**src/rtl/mcycle_seq_if.sv**
```systemverilog
// Sequencer handshake bundle: control inputs from decode/memory, timing outputs to address/decode logic.
interface mcycle_seq_if #(
    parameter int unsigned N_STATES = 6,
    parameter int unsigned CYC_W    = 2
);
    localparam int unsigned SW = $clog2(N_STATES + 1);

    logic [CYC_W-1:0] instr_cycles;
    logic             fetch_ready;
    logic             skip_fetch;
    logic             hold_req;
    logic [SW-1:0]    state_idx;
    logic             phase;
    logic             ALE;
    logic             PSEN;
    logic             opcode_latch;
    logic             data_latch;
    logic             decode_strobe;
    logic             pc_inc;
    logic [CYC_W-1:0] cycle_cnt;
    logic             instr_done;
    logic             hold_ack;

    modport master (
        output instr_cycles, fetch_ready, skip_fetch, hold_req,
        input  state_idx, phase, ALE, PSEN, opcode_latch, data_latch,
        input  decode_strobe, pc_inc, cycle_cnt, instr_done, hold_ack
    );

    modport slave (
        input  instr_cycles, fetch_ready, skip_fetch, hold_req,
        output state_idx, phase, ALE, PSEN, opcode_latch, data_latch,
        output decode_strobe, pc_inc, cycle_cnt, instr_done, hold_ack
    );
endinterface

```
**src/rtl/mcycle_seq.sv**
```systemverilog
// Parametrised MCU51 machine-cycle sequencer: state/phase timing, fetch strobes,
// wait states, dummy-fetch suppression, cycle counting and hold handshake.
module mcycle_seq #(
    parameter int unsigned CLK_PER_PHASE = 1,
    parameter int unsigned N_STATES      = 6,
    parameter int unsigned CYC_W         = 2
) (
    input  logic       clk,
    input  logic       reset,
    mcycle_seq_if.slave bus
);
    localparam int unsigned SW = $clog2(N_STATES + 1);
    localparam int unsigned TW = (CLK_PER_PHASE > 1) ? $clog2(CLK_PER_PHASE) : 1;
    localparam int unsigned K  = N_STATES / 2;

    localparam logic [TW-1:0] TC_LAST = TW'(CLK_PER_PHASE - 1);
    localparam logic [SW-1:0] S_LAST  = SW'(N_STATES);
    localparam logic [SW-1:0] S_K     = SW'(K);
    localparam logic [SW-1:0] S_ONE   = SW'(1);
    localparam logic [SW-1:0] S_TWO   = SW'(2);

    typedef enum logic {RUN = 1'b0, HOLD = 1'b1} mode_t;

    mode_t            mode_q, mode_d;
    logic [SW-1:0]    st_q, st_d;
    logic             ph_q, ph_d;
    logic [TW-1:0]    tc_q, tc_d;
    logic             first_q, first_d;
    logic             skip_q, skip_d;
    logic [CYC_W-1:0] cnt_q, cnt_d;
    logic [SW-1:0]    loc_q, loc_d;
    logic             fetch_d, latch_d, done_d, ale_d, op_d;
    logic             ale_q, psen_q, op_q, dat_q, dec_q, pc_q, done_q;

    // Next position and the registered output values for the clock being entered.
    always_comb begin
        mode_d  = mode_q;
        st_d    = st_q;
        ph_d    = ph_q;
        tc_d    = tc_q;
        first_d = first_q;
        skip_d  = skip_q;
        cnt_d   = cnt_q;
        loc_q   = (st_q > S_K) ? st_q - S_K : st_q;

        if (mode_q == HOLD) begin
            if (!bus.hold_req) begin
                mode_d  = RUN;
                st_d    = S_ONE;
                ph_d    = 1'b0;
                tc_d    = '0;
                first_d = 1'b1;
            end
        end else if (tc_q != TC_LAST) begin
            tc_d = tc_q + TW'(1);
        end else begin
            tc_d = '0;
            if (!ph_q) begin
                ph_d = 1'b1;
            end else if (loc_q == S_K && !skip_q && !(op_q || dat_q)) begin
                ph_d = 1'b0;  // wait state: replay LK P1
            end else begin
                ph_d = 1'b0;
                if (st_q == S_LAST) begin
                    st_d = S_ONE;
                    if (done_q) begin
                        first_d = 1'b1;
                        if (bus.hold_req) begin
                            mode_d = HOLD;
                            st_d   = '0;
                        end
                    end else begin
                        first_d = 1'b0;
                        cnt_d   = cnt_q - CYC_W'(1);
                    end
                end else begin
                    st_d = st_q + S_ONE;
                end
            end
        end

        if (op_q) cnt_d = bus.instr_cycles;

        loc_d = (st_d > S_K) ? st_d - S_K : st_d;
        if (mode_d == RUN && loc_d == S_ONE && !ph_d && tc_d == '0)
            skip_d = bus.skip_fetch && !(first_d && st_d <= S_K);

        fetch_d = (mode_d == RUN) && (loc_d == S_K) && !skip_d;
        latch_d = fetch_d && ph_d && (tc_d == TC_LAST) && bus.fetch_ready;
        op_d    = latch_d && first_d && (st_d <= S_K);
        done_d  = (mode_d == RUN) && (st_d == S_LAST) && ph_d && (tc_d == TC_LAST)
                  && (latch_d || skip_d) && (cnt_d == '0);
        ale_d   = (mode_d == RUN) && ((loc_d == S_ONE && ph_d) || (loc_d == S_TWO && !ph_d));
    end

    always_ff @(posedge clk or negedge reset) begin
        if (!reset) begin
            mode_q  <= RUN;
            st_q    <= S_ONE;
            ph_q    <= 1'b0;
            tc_q    <= '0;
            first_q <= 1'b1;
            skip_q  <= 1'b0;
            cnt_q   <= '0;
            ale_q   <= 1'b0;
            psen_q  <= 1'b1;
            op_q    <= 1'b0;
            dat_q   <= 1'b0;
            dec_q   <= 1'b0;
            pc_q    <= 1'b0;
            done_q  <= 1'b0;
        end else begin
            mode_q  <= mode_d;
            st_q    <= st_d;
            ph_q    <= ph_d;
            tc_q    <= tc_d;
            first_q <= first_d;
            skip_q  <= skip_d;
            cnt_q   <= cnt_d;
            ale_q   <= ale_d;
            psen_q  <= !fetch_d;
            op_q    <= op_d;
            dat_q   <= latch_d && !op_d;
            dec_q   <= op_q;
            pc_q    <= latch_d;
            done_q  <= done_d;
        end
    end

    assign bus.state_idx     = st_q;
    assign bus.phase         = ph_q;
    assign bus.ALE           = ale_q;
    assign bus.PSEN          = psen_q;
    assign bus.opcode_latch  = op_q;
    assign bus.data_latch    = dat_q;
    assign bus.decode_strobe = dec_q;
    assign bus.pc_inc        = pc_q;
    assign bus.cycle_cnt     = cnt_q;
    assign bus.instr_done    = done_q;
    assign bus.hold_ack      = (mode_q == HOLD);
endmodule

```
**src/flat_wrapper.sv**
```systemverilog
// flat-port wrapper written by rule: the top's interface ports become plain ports
module mcycle_seq_flat 
#(
    parameter int unsigned CLK_PER_PHASE = 1,
    parameter int unsigned N_STATES      = 6,
    parameter int unsigned CYC_W         = 2
)
  (clk, reset, bus_instr_cycles, bus_fetch_ready, bus_skip_fetch, bus_hold_req, bus_state_idx, bus_phase, bus_ALE, bus_PSEN, bus_opcode_latch, bus_data_latch, bus_decode_strobe, bus_pc_inc, bus_cycle_cnt, bus_instr_done, bus_hold_ack);
  mcycle_seq_if #(.N_STATES(N_STATES), .CYC_W(CYC_W)) bus_i ();
  input  logic clk;
  input  logic reset;
  input wire logic [$bits(bus_i.instr_cycles)-1:0] bus_instr_cycles;
  input wire logic [$bits(bus_i.fetch_ready)-1:0] bus_fetch_ready;
  input wire logic [$bits(bus_i.skip_fetch)-1:0] bus_skip_fetch;
  input wire logic [$bits(bus_i.hold_req)-1:0] bus_hold_req;
  output wire logic [$bits(bus_i.state_idx)-1:0] bus_state_idx;
  output wire logic [$bits(bus_i.phase)-1:0] bus_phase;
  output wire logic [$bits(bus_i.ALE)-1:0] bus_ALE;
  output wire logic [$bits(bus_i.PSEN)-1:0] bus_PSEN;
  output wire logic [$bits(bus_i.opcode_latch)-1:0] bus_opcode_latch;
  output wire logic [$bits(bus_i.data_latch)-1:0] bus_data_latch;
  output wire logic [$bits(bus_i.decode_strobe)-1:0] bus_decode_strobe;
  output wire logic [$bits(bus_i.pc_inc)-1:0] bus_pc_inc;
  output wire logic [$bits(bus_i.cycle_cnt)-1:0] bus_cycle_cnt;
  output wire logic [$bits(bus_i.instr_done)-1:0] bus_instr_done;
  output wire logic [$bits(bus_i.hold_ack)-1:0] bus_hold_ack;
  assign bus_i.instr_cycles = bus_instr_cycles;
  assign bus_i.fetch_ready = bus_fetch_ready;
  assign bus_i.skip_fetch = bus_skip_fetch;
  assign bus_i.hold_req = bus_hold_req;
  assign bus_state_idx = bus_i.state_idx;
  assign bus_phase = bus_i.phase;
  assign bus_ALE = bus_i.ALE;
  assign bus_PSEN = bus_i.PSEN;
  assign bus_opcode_latch = bus_i.opcode_latch;
  assign bus_data_latch = bus_i.data_latch;
  assign bus_decode_strobe = bus_i.decode_strobe;
  assign bus_pc_inc = bus_i.pc_inc;
  assign bus_cycle_cnt = bus_i.cycle_cnt;
  assign bus_instr_done = bus_i.instr_done;
  assign bus_hold_ack = bus_i.hold_ack;
  mcycle_seq #(.CLK_PER_PHASE(CLK_PER_PHASE), .N_STATES(N_STATES), .CYC_W(CYC_W)) u_core (.clk(clk), .reset(reset), .bus(bus_i));
endmodule
```
**config.mk**
```make
export PLATFORM = asap7
export DESIGN_NAME = mcycle_seq_flat
export DESIGN_NICKNAME = d
export VERILOG_FILES = /design/src/rtl/mcycle_seq_if.sv /design/src/rtl/mcycle_seq.sv /design/src/flat_wrapper.sv
export SDC_FILE = /design/constraint.sdc
export NUM_CORES = 1
export LEC_CHECK = 0
export BUFFER_PORTS_ARGS = -buffer_cell BUFx2_ASAP7_75t_R
export CAP_MARGIN = 10
export CELL_PAD_IN_SITES_DETAIL_PLACEMENT = 1
export CELL_PAD_IN_SITES_GLOBAL_PLACEMENT = 1
export CORE_ASPECT_RATIO = 0.8
export CORE_MARGIN = 1.5
export CORE_UTILIZATION = 40
export CORNER = TC
export DETAILED_ROUTE_END_ITERATION = 7
export PLACE_DENSITY_LB_ADDON = 0.1
export SLEW_MARGIN = 0
export SYNTH_ARGS = -nofsm -noshare
export SYNTH_HDL_FRONTEND = slang
export SYNTH_SLANG_ARGS = --single-unit
```
**constraint.sdc**
```tcl
# times in ps, capacitances in fF
create_clock -name clk -period 341 [get_ports clk]
set_clock_uncertainty 10 [all_clocks]
set_input_delay 51.15 -clock clk [delete_from_list [all_inputs] [get_ports clk]]
set_output_delay 51.15 -clock clk [all_outputs]
set_load 10 [all_outputs]
```
# After elaboration in Yosys (flattened, before gate mapping)
# Index checks and enable logic that the tools add are counted.
[totals]
register_bits = 17
latchBits = 0
mem_bits_rw = 0
rom_bits = 0
inputBits = 7
out_inout_bits = 14
elab_cells = 103
mem_count = 0
[op_classes]
add_sub_neg = 5
n_mul = 0
div = 0
order_cmp = 3
n_eq_ne = 6
shift = 0
mux = 39
bitwise_logic = 2
n_reduce_logical = 34
[ops]
columns = ["op", "n"]
rows = [
  ["3-bit two-way mux", 9],
  ["1-bit logical AND", 23],
  ["1-bit two-way mux", 23],
  ["2-bit two-way mux", 7],
  ["3-bit by 2-bit == test with 1-bit output (second input constant)", 3],
  ["1-bit zero test", 7],
  ["3-bit == test (second input constant)", 2],
  ["3-bit by 2-bit greater-than comparator with 1-bit output (second input constant)", 2],
  ["3-bit by 2-bit subtractor with 3-bit output (second input constant)", 2],
  ["3-bit by 1-bit adder with 3-bit output (second input constant)", 1],
  ["3-bit by 1-bit == test with 1-bit output (second input constant)", 1],
  ["3-bit by 2-bit less-or-equal comparator with 1-bit output (second input constant)", 1],
  ["1-bit logical OR", 3],
  ["2-bit zero test", 1],
  ["1-bit inverter", 2],
  ["2-bit by 1-bit subtractor with 2-bit output (second input constant)", 1],
  ["1-bit adder (second input constant)", 1],
]

# Logic depth before layout (Yosys ltp)
# Gate-level depths: netlist (run 1).
[logic_depth]
ltp_word = 25
ltp_mapped = 10
ltp_nobuf = 8

# Worst setup path after synthesis (run 1)
# No wires, ideal clock.
[synth_path]
kind = "register to register"
start = "register u_core.op_q (netlist: u_core.bus.opcode_latch)"
end = "register u_core.dat_q (netlist: u_core.bus.data_latch)"
setup_time_ps = 21.9
t_arrival_ps = 379.2
required_ps = 309.1
path_slack_ps = -70.1
path_stages_with_launch = 10
path_buffers = 2
synth_period_minus_slack_ps = 411.1
cell_sequence = "DFFASRHQNx1 > INVx1 > OR5x1 > BUFx6f > AO32x1 > BUFx6f > OR3x1 > AOI221x1 > OR2x2 > AND4x2"
[synth_between]
elab_cells_between_ends = 39
classes_between = "add/sub (1); order compare (2); eq/ne (2); mux (14); bitwise (1); reduce/logical (19)"
[synth_rtl]
columns = ["element", "line", "source"]
rows = [
  ["start: declaration", "mcycle_seq.sv:33", "logic ale_q, psen_q, op_q, dat_q, dec_q, pc_q, done_q;"],
  ["start signal: assignment", "mcycle_seq.sv:122", "op_q <= op_d;"],
  ["1-bit logical OR (*)", "mcycle_seq.sv:60", "end else if (loc_q == S_K && !skip_q && !(op_q || dat_q)) begin"],
  ["1-bit zero test (*)", "mcycle_seq.sv:60", ""],
  ["1-bit logical AND (*)", "mcycle_seq.sv:60", ""],
  ["1-bit two-way mux (*)", "mcycle_seq.sv:60", ""],
  ["1-bit two-way mux (*)", "mcycle_seq.sv:58", "if (!ph_q) begin"],
  ["1-bit two-way mux (*)", "mcycle_seq.sv:54", "end else if (tc_q != TC_LAST) begin"],
  ["1-bit two-way mux (*)", "mcycle_seq.sv:46", "if (mode_q == HOLD) begin"],
  ["net u_core.mode_d", "mcycle_seq.sv:24", "mode_t mode_q, mode_d;"],
  ["1-bit inverter (*)", "mcycle_seq.sv:85, mcycle_seq.sv:88", ""],
  ["1-bit logical AND (3 in series)", "mcycle_seq.sv:85", "if (mode_d == RUN && loc_d == S_ONE && !ph_d && tc_d == '0)"],
  ["1-bit two-way mux", "mcycle_seq.sv:85", ""],
  ["1-bit zero test", "mcycle_seq.sv:88", "fetch_d = (mode_d == RUN) && (loc_d == S_K) && !skip_d;"],
  ["1-bit logical AND (*)", "mcycle_seq.sv:88", ""],
  ["1-bit logical AND (*) (3 in series)", "mcycle_seq.sv:89", "latch_d = fetch_d && ph_d && (tc_d == TC_LAST) && bus.fetch_ready;"],
  ["1-bit logical AND (2 in series)", "mcycle_seq.sv:90", "op_d = latch_d && first_d && (st_d <= S_K);"],
  ["1-bit zero test", "mcycle_seq.sv:123", "dat_q <= latch_d && !op_d;"],
  ["1-bit logical AND (*)", "mcycle_seq.sv:123", ""],
  ["end signal: assignment", "mcycle_seq.sv:123", ""],
  ["end: declaration", "mcycle_seq.sv:33", ""],
]
# The timed path passes the listed nets; every way through them passes the cells marked *.

# Worst setup path in the final report (run 1)
[layout_path]
start = "register u_core.st_q[2] (netlist: u_core.bus.state_idx[2])"
end = "register u_core.op_q (netlist: u_core.bus.opcode_latch)"
[layout_between]
elab_chain_len = 23
elab_cells_between_ends = 46
classes_between = "add/sub (3); order compare (3); eq/ne (4); mux (19); bitwise (1); reduce/logical (16)"
[layout_rtl]
columns = ["element", "line", "source"]
rows = [
  ["start: declaration", "mcycle_seq.sv:25", "logic [SW-1:0] st_q, st_d;"],
  ["start signal: assignment", "mcycle_seq.sv:114", "st_q <= st_d;"],
  ["3-bit by 2-bit subtractor with 3-bit output or 3-bit by 2-bit greater-than comparator with 1-bit output (tied branches)", "mcycle_seq.sv:44", "loc_q = (st_q > S_K) ? st_q - S_K : st_q;"],
  ["3-bit two-way mux", "mcycle_seq.sv:44", ""],
  ["3-bit by 2-bit == test with 1-bit output", "mcycle_seq.sv:60", ""],
  ["1-bit logical AND (2 in series)", "mcycle_seq.sv:60", ""],
  ["3-bit two-way mux (*)", "mcycle_seq.sv:60", ""],
  ["3-bit two-way mux (*)", "mcycle_seq.sv:58", ""],
  ["3-bit two-way mux (*)", "mcycle_seq.sv:54", ""],
  ["3-bit two-way mux (*)", "mcycle_seq.sv:46", ""],
  ["net u_core.st_d[0]", "mcycle_seq.sv:25", ""],
  ["(+3 left out)", "n/a", ""],
  ["1-bit logical AND (3 in series)", "mcycle_seq.sv:85", ""],
  ["1-bit two-way mux", "mcycle_seq.sv:85", ""],
  ["1-bit zero test", "mcycle_seq.sv:88", ""],
  ["1-bit logical AND", "mcycle_seq.sv:88", ""],
  ["1-bit logical AND (3 in series)", "mcycle_seq.sv:89", ""],
  ["1-bit logical AND", "mcycle_seq.sv:90", ""],
  ["1-bit logical AND (*)", "mcycle_seq.sv:90", ""],
  ["net u_core.op_d", "mcycle_seq.sv:32", "logic fetch_d, latch_d, done_d, ale_d, op_d;"],
]
# Marked as above.

==> results.md, run 1 <==
- The die covers 88.2 sq um.
- The number of buffer and inverter instances along the worst setup path is 1.
- The number of buffers on the longest clock path is 2.
- The number of clock buffers added by TritonCTS is 3.
- The setup-violating endpoint count in the final report is 7.
- The initial utilization of the core area, before any placement, comes to 42.6%.
- Data on the critical path is required at its endpoint by 363 ps.
- The part of the cycle the worst path needs is 107%.
- The die is 8.71 um tall.
- The commonest register cell after synthesis is DFFASRHQNx1_ASAP7_75t_R.
- The clock period minus worst slack is 367 ps.
- The number of global-route vias before repair is 1309.
- The layout-stage area growth over the synthesis result is 35.3%.
- The antenna diode count is 0.
- The detail route stage leaves a number of antenna-violating nets equal to 0.
- The critical path goes through XNOR2x1 > OR5x2 > AO21x1 > AND3x2 > INVx3 > AOI221x1 > NAND3x1 > AND4x2.
- The synthesized cell area is 16.3 sq um.
- The count of warnings emitted by yosys is 1.
- The worst-case IR drop observed on VDD is 4.89 mV.
- The share of layout cells above drive strength 1 is 46.5%.
- Summed over all nets, the half-perimeter wirelength after detailed placement is 339 um.
- The DRC violation count after routing is 0.
- After synthesis the netlist holds a flip-flop and latch count of 17.
- The most utilized layer in the global route result is M2.
- After technology mapping, the gate count stands at 122.
- In this design, the largest share of critical-path delay is due to simple AND/OR/NAND/NOR gates.
- The worst setup path is launched from a register.
- After synthesis, the mean cell area works out to 0.133 sq um.
- The number of hold-slack violations in the final timing report is 0.
- The share of the Yosys chip area taken by registers is 39.6%.
- The first global-routing pass estimated 642 um of wire.
- The aggregate global routing overflow is 0.
- After the first detailed-routing iteration, the DRC count stood at 18.
- The H-tree depth is 1.
- The count of unique library cells instantiated by Yosys is 29.
- Including well taps, the total number of placed cells is 215.
- The die is 10.1 um wide.
- The worst setup path is captured at a register.
- The cell chosen for the clock root is BUFx2_ASAP7_75t_R.
- After detailed placement, the total cell area comes to 21.1 sq um.
- Setup repair after global routing could not meet its margin everywhere.
- The count of non-filler cells in the finished layout is 225.
- For this design, the slowest cell found on the critical path is DFFASRHQNx1_ASAP7_75t_R.
- The slew at the pin closest to its max-slew limit is 80.9 ps.
- After detailed routing, the total wire length is 410 um.
- The flow ran to the end, but the final reports show violations.
- Timing analysis after detailed placement gives a worst setup slack of -45.6 ps.
- The post-route worst setup slack is -25.6 ps.
- The number of optimization iterations in the first detailed-route pass is 3.
- The class of the tightest hold or removal check is in2async.
- The filler cells instantiated in the layout total 313.
- Of all nets on the critical path, the largest fanout is 8.
- After routing the design area is 22.0 sq um.
- For this run, the post-layout net count is 193.
- The total power divided by cell area is 22000 nW/um^2.
- The floorplan step defined a core boundary enclosing 38.2 sq um.
- The global-route track usage on M4 is 1.64%.
- The largest stage delay on the critical path is 71 ps.
- The global placement routability congestion is 0.497.
- The overall global routing resource usage is 5.90%.
- The total of max-cap violations is 0.
- The number of placement rows is 20.
- The total count of max-transition violations in the final report was 0.
- At the later pin of the worst-skew pair, clock insertion delay measures 46 ps.
- In this run the tightest slew margin relative to its limit is 74.7%.
- The number of ports placed on the die boundary is 21.
- The worst setup path is of the reg2reg kind.
- The final reports fail on negative setup slack.
- After detailed routing, the average wire length per cell comes to 1.82 um.
- In this run the tool buffered the top-level ports with 20 buffer cells.
- The CTS tree is done.
- Data on the critical path arrives at its endpoint at 389 ps.
- The register clock-pin slew on the reported worst setup and hold paths is 31 ps.
- After synthesis, the share of flip-flops with an asynchronous set or reset is 100%.
- Global routing consumed, on the M3 layer, 12.2% of the routing resources.
- Across all layers, the routed design uses 1345 vias.
- The number of sinks handled by clock tree synthesis is 17.
- Dividing the detail-routed via count by the number of cells gives 5.98.
- Entering global routing, the biggest net connects 18 pins.
- The routing usage on M2 is 12.4%.
- In this run the static leakage power is 16.8 nW.
- The achievable frequency is 2.73 GHz.
## path summary, 6_finish.rpt
kind	startpoint	endpoint	slack, ps	depth (start not counted)
hold / removal	reset	u_core.bus.ALE	14	2
setup / recovery	u_core.bus.state_idx[2]	u_core.bus.opcode_latch	-26	8
max in group asynchronous	reset	u_core.first_q	260	2
setup reg to reg	u_core.bus.state_idx[2]	u_core.bus.opcode_latch	-26	8
min in group clk	bus_skip_fetch	u_core.bus.pc_inc	25	3
hold reg to reg	u_core.first_q	u_core.first_q	61	2
## Yosys cell counts, types with 2 or more instances
| cell type | count | area share (%) |
|---|---|---|
| AND4x1_ASAP7_75t_R | 3 | 1.9 |
| AND2x2_ASAP7_75t_R | 9 | 4.8 |
| DFFASRHQNx1_ASAP7_75t_R | 17 | 40 |
| AND5x1_ASAP7_75t_R | 3 | 2.1 |
| BUFx2_ASAP7_75t_R | 4 | 1.8 |
| AND4x2_ASAP7_75t_R | 2 | 1.4 |
| NAND3x1_ASAP7_75t_R | 2 | 2.0 |
| OA211x2_ASAP7_75t_R | 2 | 1.4 |
| AOI221x1_ASAP7_75t_R | 2 | 2.5 |
| AOI21x1_ASAP7_75t_R | 5 | 3.6 |
| INVx3_ASAP7_75t_R | 2 | 0.90 |
| AND3x1_ASAP7_75t_R | 10 | 5.4 |
| NAND2x1_ASAP7_75t_R | 9 | 4.8 |
| NOR2x1_ASAP7_75t_R | 3 | 1.6 |
| BUFx6f_ASAP7_75t_R | 3 | 2.7 |
| AO21x1_ASAP7_75t_R | 7 | 3.8 |
| XNOR2x2_ASAP7_75t_R | 3 | 3.0 |
| INVx1_ASAP7_75t_R | 21 | 5.6 |
| OR3x1_ASAP7_75t_R | 3 | 1.6 |
| OA21x2_ASAP7_75t_R | 3 | 1.9 |
## registers in the layout, indices dropped and copies added, names as in the netlist
register and cells:
u_core.bus.pc_inc 1, u_core.skip_q 1, u_core.bus.decode_strobe 1, u_core.bus.PSEN 1, u_core.tc_q 1, u_core.bus.instr_done 1
u_core.bus.opcode_latch 1, u_core.first_q 1, u_core.bus.cycle_cnt 2, u_core.bus.state_idx 3, u_core.bus.data_latch 1, u_core.bus.phase 1
u_core.bus.ALE 1, u_core.bus.hold_ack 1
## power breakdown
group          leakage [nW]  switching, mW  internal, mW
Combinational          13.5          0.199         0.158
Clock                 0.512         0.0190        0.0213
Sequential             2.76         0.0115        0.0761
## logic make-up after synthesis
family / count (synthesis) / share of synthesized area (%)
flops: 17 / 39.6
simple gates: 47 / 27.6
xor+xnor: 4 / 4.03
buf+inv: 30 / 11.0
other cells: 1 / 0.269
compound gates: 23 / 17.5
## stage by stage
step | utilization, % | power (mW) | setup TNS [ps] | hold WS (ps)
finish | 57.7 | 0.485 | -126 | 14.5
global route | 57.7 | 0.501 | -197 | 12.7
detailed placement | 55.2 | 0.425 | -240 | 53.9
floorplan | - | 0.344 | -195 | 14.5
CTS | 57.9 | 0.488 | -119 | 13.9
global placement | 55.2 | 0.418 | -184 | 54.1
## cell usage in the layout, fill, tap and decap left out, drive strengths merged, types with 4 or more instances in the layout
cell | Yosys | layout
AND2 | 9 | 9
AND3 | 10 | 10
AND4 | 5 | 5
AO21 | 7 | 7
AOI21 | 5 | 5
BUF | 7 | 54
DFFASRHQN | 17 | 17
INV | 23 | 23
NAND2 | 9 | 9
TIEHI | 1 | 17
XNOR2 | 4 | 4
## repair_timing
action | in CTS | in global routing
setup buffers | 6 | 0
pin swaps | 6 | 2
endpoints found under the hold margin | 14 | 0
hold buffers | 1 | 0
cloned | 0 | 0
resized for setup | 2 | 0
setup endpoints to repair | 7 | 7
## final cells by class
type,count,area (sq um),area share [%]
Tap cell,40,1.17,5.29
Inverter,23,1.15,5.23
Clock buffer,4,0.423,1.92
Multi-Input combinational cell,74,8.03,36.5
Tie cell,17,0.744,3.38
Timing Repair Buffer,50,4.07,18.5
Sequential cell,17,6.44,29.3
## metal layers
metal,up-vias,wire (um),share of wire (%)
M1,515,-,-
M4,20,29,7.1
M7,-,0,0
M6,0,0,0
M5,0,20,4.9
M2,742,149,36
M3,68,210,51
(Power assumes the default switching activity.)
==> inputs of run 2 (changes only) <==
--- a/config.mk
+++ b/config.mk
@@ -10,10 +10,11 @@
 export CELL_PAD_IN_SITES_DETAIL_PLACEMENT = 1
 export CELL_PAD_IN_SITES_GLOBAL_PLACEMENT = 1
 export CORE_ASPECT_RATIO = 0.8
-export CORE_MARGIN = 1.5
 export CORE_UTILIZATION = 40
 export CORNER = TC
 export DETAILED_ROUTE_END_ITERATION = 7
+export GPL_TIMING_DRIVEN = 1
+export MAX_ROUTING_LAYER = M5
 export PLACE_DENSITY_LB_ADDON = 0.1
 export SLEW_MARGIN = 0
 export SYNTH_ARGS = -nofsm -noshare
==> results.md, run 2 (synthesis results as in run 1) <==
- The number of global-route vias before repair is 1321.
- In this run the critical register-to-register path is launched from u_core.bus.state_idx[2].
- After detailed routing, the number of remaining DRC violations is 0.
- Wire segments on M3 add up to 188 um in the final route.
- The relative contribution of the clock network to total power is 6.2%.
- Sequential cells burn 18.4% of the power.
- The slew at the pin closest to its max-slew limit is 77.7 ps.
- The sum of net half-perimeters after detailed placement is 305 um.
- In this run the number of H-tree levels came out at 1.
- In this run the worst path has a maximum fanout of 8.
- Across the run, the number of max-cap violations was 0.
- Of the cells placed in the final design, the portion with a size suffix greater than 1 is 47.3%.
- The die boundary height is 7.71 um.
- The antenna diode count is 0.
- STA puts the critical path data required time at 359 ps.
- In this run the static leakage power is 16.7 nW.
- The final reports fail on negative setup slack.
- The setup-violating endpoint count in the final report is 7.
- The final critical path takes up 108% of the cycle.
- The number of placement rows is 20.
- The class of the tightest hold or removal check is in2async.
- Summed over all nets, wire length on M4 after detailed routing comes to 21 um.
- The filler cells instantiated in the layout total 302.
- Clock tree synthesis selected as its root buffer the cell BUFx2_ASAP7_75t_R.
- The achievable frequency is 2.72 GHz.
- The run finished, with violations left.
- Global routing finished with a remaining overflow of 0.
- The net load switching power is 0.227 mW.
- The count of input and output buffers is 20.
- After detailed routing, the average wire length per cell comes to 1.63 um.
- Combinational cells account for 75.4% of the total power.
- The CTS buffer count is 3.
- The number of optimization iterations in the first detailed-route pass is 3.
- The total power consumption of the routed design is 0.479 mW.
- The register clock-pin slew on the reported worst setup and hold paths is 29 ps.
- The critical path is of the reg2reg type.
- The register with the most flip-flops in the layout has 3 of them.
- The floorplan step defined a die boundary enclosing 70.4 sq um.
- The kind of end point of the critical path is a register.
- After routing, the total negative slack on setup checks comes to -137 ps.
- Data arrives at the worst endpoint at 385 ps.
- In this run the remaining antenna-violating nets after routing total 0.
- Cell internal power was estimated by the tool at 0.252 mW.
- Leaving out fill and tap cells, the most frequent cells in the layout are BUFx3_ASAP7_75t_R, BUFx2_ASAP7_75t_R, DFFASRHQNx1_ASAP7_75t_R, TIEHIx1_ASAP7_75t_R, INVx1_ASAP7_75t_R.
- Setup repair after global routing could not meet its margin everywhere.
- The clock period minus worst slack is 368 ps.
- The layout net count is 194.
- The global placement routability congestion is 0.524.
- Across every metal layer, demand over resource in global routing totals 8.77%.
- Of the total power, the share spent switching nets is 47.4%.
- The number of buffers on the longest clock path is 2.
- The layout-stage area growth over the synthesis result is 35.4%.
- The number of hold-slack violations in the final timing report is 0.
- The total core area is 38.2 sq um.
- Dividing the detail-routed via count by the number of cells gives 5.89.
- In the final routing, the length of wire on M2 measures 147 um.
- Clock latency on the worst-skew pair, taken at its later pin, is 44 ps.
- CTS saw 17 sinks.
- The initial utilization of the core area, before any placement, comes to 42.6%.
- TritonCTS built the clock tree.
- The overall via count from detail_route is 1331.
- The first global-routing pass estimated 619 um of wire.
- The total power divided by cell area is 21700 nW/um^2.
- The iteration-0 DRC count of the detailed router is 39.
- The remaining max-slew budget at the tightest pin is 75.7%.
- The worst reg-to-reg path cell count is 7.
- The maximum number of pins on one net before global-route repair is 18.
- The die is 9.13 um wide.
- The worst-case IR drop observed on VDD is 5.17 mV.
- The routed design has 369 um of wire.
- STA classifies the critical path startpoint as a register.
- Tracing the worst setup path back leads to its startpoint at u_core.bus.state_idx[2].
- The number of ports placed on the die boundary is 21.
- The total count of max-transition violations in the final report is 0.
- In the post-route analysis, the smallest setup slack over all paths is -26.8 ps.
- Leaving out fill and tap cells, the most frequent cell in the layout is BUFx3_ASAP7_75t_R.
- Cells fill 57.7% of the core in the end.
## run 2: cell types whose count changed in the layout (fill, tap and decap cells not counted), sizes merged
cell,previous run,this run
BUF,54,55
## run 2: through the flow
stage,setup WS (ps),cell area (sq um),hold slack (ps),cells
floorplan,-43.2,17.1,14.5,138
global placement,-35.1,21.1,53.8,215
detailed placement,-44.2,21.1,53.9,215
CTS,-29.9,21.8,0.504,224
global route,-37.0,22.0,14.3,226
finish,-26.8,22.0,15.2,226
## run 2: per-layer routing
metal / vias up / track usage (%) / part of all wire, %
M6: 0 / - / 0
M2: 738 / 14.4 / 40
M4: 20 / 1.92 / 5.7
M7: - / - / 0
M3: 57 / 14.8 / 51
M1: 516 / - / -
M5: 0 / 1.25 / 3.3
## run 2: final timing paths
kind | end | slack [ps]
setup reg to reg | u_core.bus.data_latch | -27
hold reg to reg | u_core.first_q | 60
hold / removal | u_core.bus.state_idx[2] | 15
max in group asynchronous | u_core.bus.PSEN | 259
min in group clk | u_core.bus.pc_inc | 29
setup / recovery | u_core.bus.data_latch | -27
## run 2: worst max-delay path, cell delays in order (launching register included)
cell and delay, ps:
DFFASRHQNx1_ASAP7_75t_R 71, XNOR2x1_ASAP7_75t_R 27, OR5x2_ASAP7_75t_R 65, AO32x1_ASAP7_75t_R 41
OR3x1_ASAP7_75t_R 31, AOI221x1_ASAP7_75t_R 33, OR2x2_ASAP7_75t_R 37, AND4x2_ASAP7_75t_R 34
## run 2: power groups by stage
stage	registers [mW]	clock network, mW	logic (mW)
detailed placement	0.0900	0	0.341
finish	0.0879	0.0298	0.361
floorplan	0.0876	0	0.256
global placement	0.0889	0	0.339
CTS	0.0883	0.0299	0.355
global route	0.0888	0.0319	0.375
## run 2: final cells by class
cell class	instances	area, sq um	share of cell area [%]
Tie cell	17	0.744	3.37
Multi-Input combinational cell	74	8.09	36.7
Sequential cell	17	6.44	29.2
Tap cell	40	1.17	5.29
Clock buffer	4	0.292	1.32
Inverter	23	1.15	5.22
Timing Repair Buffer	51	4.16	18.8
## run 2: timing repair
item / in CTS / in global routing
hold endpoints to repair: 0 / 7
pin swaps: 10 / 2
resized for setup: 1 / 2
hold buffers: 0 / 1
setup buffers: 5 / 1
endpoints found under the setup margin: 7 / 7
==> inputs of run 3 (changes only) <==
--- a/config.mk
+++ b/config.mk
@@ -5,14 +5,14 @@
 export SDC_FILE = /design/constraint.sdc
 export NUM_CORES = 1
 export LEC_CHECK = 0
-export BUFFER_PORTS_ARGS = -buffer_cell BUFx2_ASAP7_75t_R
 export CAP_MARGIN = 10
 export CELL_PAD_IN_SITES_DETAIL_PLACEMENT = 1
 export CELL_PAD_IN_SITES_GLOBAL_PLACEMENT = 1
 export CORE_ASPECT_RATIO = 0.8
-export CORE_UTILIZATION = 40
+export CORE_UTILIZATION = 49
 export CORNER = TC
 export DETAILED_ROUTE_END_ITERATION = 7
+export DONT_BUFFER_PORTS = 1
 export GPL_TIMING_DRIVEN = 1
 export MAX_ROUTING_LAYER = M5
 export PLACE_DENSITY_LB_ADDON = 0.1
==> constraint.sdc (replaced) <==
# times in ps, capacitances in fF
create_clock -name clk -period 405 [get_ports clk]
set_clock_uncertainty 10 [all_clocks]
set_input_delay 60.75 -clock clk [delete_from_list [all_inputs] [get_ports clk]]
set_output_delay 60.75 -clock clk [all_outputs]
set_load 10 [all_outputs]
==> results.md, run 3 (synthesis results as in run 1) <==
- The run finished with clean final reports.
- The critical path class is reg2reg.
- The highest signal layer in the routed design is M5.
- The biggest fanout along the worst timing path is 10.
- For the pin with the worst max-slew slack, the measured transition is 96.5 ps.
- After clock tree synthesis, the setup repair step added 0 buffers.
- The register with the most flip-flops in the layout has 3 of them.
- The class of the tightest hold or removal check is in2async.
- The design draws 0.339 mW.
- The worst path uses 95.5% of the clock period.
- The x dimension of the die is 8.45 um.
- The layout net count is 156.
- The total power divided by cell area is 18100 nW/um^2.
- The number of placement rows is 18.
- The CTS buffer count is 3.
- Across all layers, the routed design uses 1167 vias.
- Timing analysis after detailed placement gives a worst setup slack of -0.742 ps.
- Setup violations remaining at the end of the flow were counted as 0.
- The first-pass GRT wire length is 554 um.
- The maximum vdd ir drop is 3.60 mV.
- After floorplanning, the core was sized to cover 31.0 sq um.
- The final routed wirelength across all metal layers is 336 um.
- The wire length on M2 is 123 um.
- The cell chosen for the clock root is BUFx2_ASAP7_75t_R.
- In this run, the number of DRC markers left after iteration 0 of detailed routing was 9.
- The aggregate global routing overflow is 0.
- Setup repair after global routing left no endpoint under its margin.
- The clock period minus worst slack is 387 ps.
- The critical path ends at u_core.bus.data_latch.
- In this run the vertical extent of the chip is 7.16 um.
- The worst reg-to-reg path cell count is 8.
- The kind of end point of the critical path is a register.
- Once detail routing completed, the nets flagged for antenna violations numbered 0.
- In the post-route analysis, the smallest setup slack over all paths is 18.2 ps.
- TritonCTS built the clock tree.
- The antenna diode count is 0.
- Data arrives at the worst endpoint at 408 ps.
- Relative to the synthesized area, the layout overhead comes to 15.0%.
- The floorplan step defined a die boundary enclosing 60.4 sq um.
- The overall global routing resource usage is 10.0%.
- The count of buffers added on input and output ports is 0.
- Summed over all failing endpoints, the final setup total negative slack is 0 ps.
- Once the floorplan was initialized, standard cells occupied 52.6% of the core.
- The routed length on M3 is 162 um.
- At the end of routability-driven placement, the weighted congestion stood at 0.509.
- The number of global-route vias before repair came to 1155.
- The H-tree depth is 1.
- For this run, the detailed router's first-pass iteration total came to 2.
- The number of ports placed on the die boundary is 21.
- The clock reaches the later pin of the worst-skew pair after 45 ps.
- The library cells used most frequently in the layout, excluding fill and tap cells, are INVx1_ASAP7_75t_R, DFFASRHQNx1_ASAP7_75t_R, TIEHIx1_ASAP7_75t_R.
- The achievable frequency is 2.59 GHz.
- Clock-pin slew was measured on the worst setup and hold paths at 29 ps.
- The detailed-route wire length per cell is 1.83 um.
- The HPWL after detailed placement is 269 um.
- The most critical setup path has its startpoint at u_core.bus.state_idx[0].
- The standby leakage power is 12.1 nW.
- Headroom to the max-slew limit came out at 69.8%.
- The number of buffers on the longest clock path is 2.
- The total of max-cap violations is 0.
- The number of sinks handled by clock tree synthesis is 17.
- The maximum number of pins on one net before global-route repair is 18.
- After detailed routing, the number of vias per cell comes to 6.34.
- The worst reg-to-reg setup slack is 18 ps.
- The library cell used most frequently in the layout, excluding fill and tap cells, is INVx1_ASAP7_75t_R.
- The total count of max-transition violations in the final report is 0.
- The worst setup path is launched from a register.
- The required arrival time at the worst endpoint is 427 ps.
- The DRC violation count after routing is 0.
- Summed over all nets, wire length on M4 after detailed routing comes to 33 um.
- The endpoint identified for the worst register-to-register timing path is u_core.bus.data_latch.
- The number of hold-slack violations in the final timing report came to 0.
- Of the cells placed in the final design, the portion with a size suffix greater than 1 is 29.7%.
- In this run the critical register-to-register path is launched from u_core.bus.state_idx[0].
-- run 3: cell type report --
class,count,area (sq um)
Clock buffer,4,0.292
Tie cell,17,0.744
Tap cell,36,1.05
Timing Repair Buffer,13,1.11
Fill cell,240,12.2
Sequential cell,17,6.44
Inverter,23,1.08
Multi-Input combinational cell,74,8.02
-- run 3: worst min path at each step --
stage | cells after the start | to | from
floorplan | 0 | u_core.bus.PSEN | reset
global route | 1 | u_core.tc_q | reset
detailed placement | 0 | u_core.bus.state_idx[0] | reset
CTS | 1 | u_core.tc_q | reset
global placement | 0 | u_core.bus.state_idx[0] | reset
finish | 1 | u_core.bus.state_idx[2] | reset
-- run 3: power by group --
| group | internal, mW | total, mW | switching [mW] |
|---|---|---|---|
| sequential | 0.0641 | 0.0745 | 0.0103 |
| combinational | 0.0877 | 0.239 | 0.151 |
| clock | 0.0101 | 0.0256 | 0.0155 |
| total | 0.162 | 0.339 | 0.177 |
-- run 3: layer usage --
metal / up-vias / GRT usage [%]
M1: 440 / -
M2: 638 / 16.7
M3: 69 / 14.9
M4: 20 / 2.90
M5: 0 / 3.11
M6: 0 / -
M7: - / -
-- run 3: stage by stage --
| stage | hold WS, ps | std cells | utilization [%] | instance area, sq um |
|---|---|---|---|---|
| final | 7.79 | 184 | 60.5 | 18.7 |
| after floorplan | 24.1 | 138 | - | 17.0 |
| after global placement | 27.0 | 178 | 59.0 | 18.3 |
| after detailed placement | 26.3 | 178 | 59.0 | 18.3 |
| after CTS | 8.10 | 184 | 60.5 | 18.7 |
| after global routing | 6.50 | 184 | 60.5 | 18.7 |
-- run 3: worst max-delay path, stage by stage, from the launching register on --
cell	delay [ps]
DFFASRHQNx1_ASAP7_75t_R	72
XNOR2x1_ASAP7_75t_R	27
OR5x2_ASAP7_75t_R	70
AO21x1_ASAP7_75t_R	32
AND3x1_ASAP7_75t_R	29
INVx3_ASAP7_75t_R	16
AOI221x1_ASAP7_75t_R	36
NAND3x1_ASAP7_75t_R	39
AND4x2_ASAP7_75t_R	41
-- run 3: what timing repair did --
item	CTS	global route
pin swaps	0	2
gates resized for setup	1	0
setup endpoints to repair	2	2
hold buffers	2	0
endpoints found under the hold margin	18	0
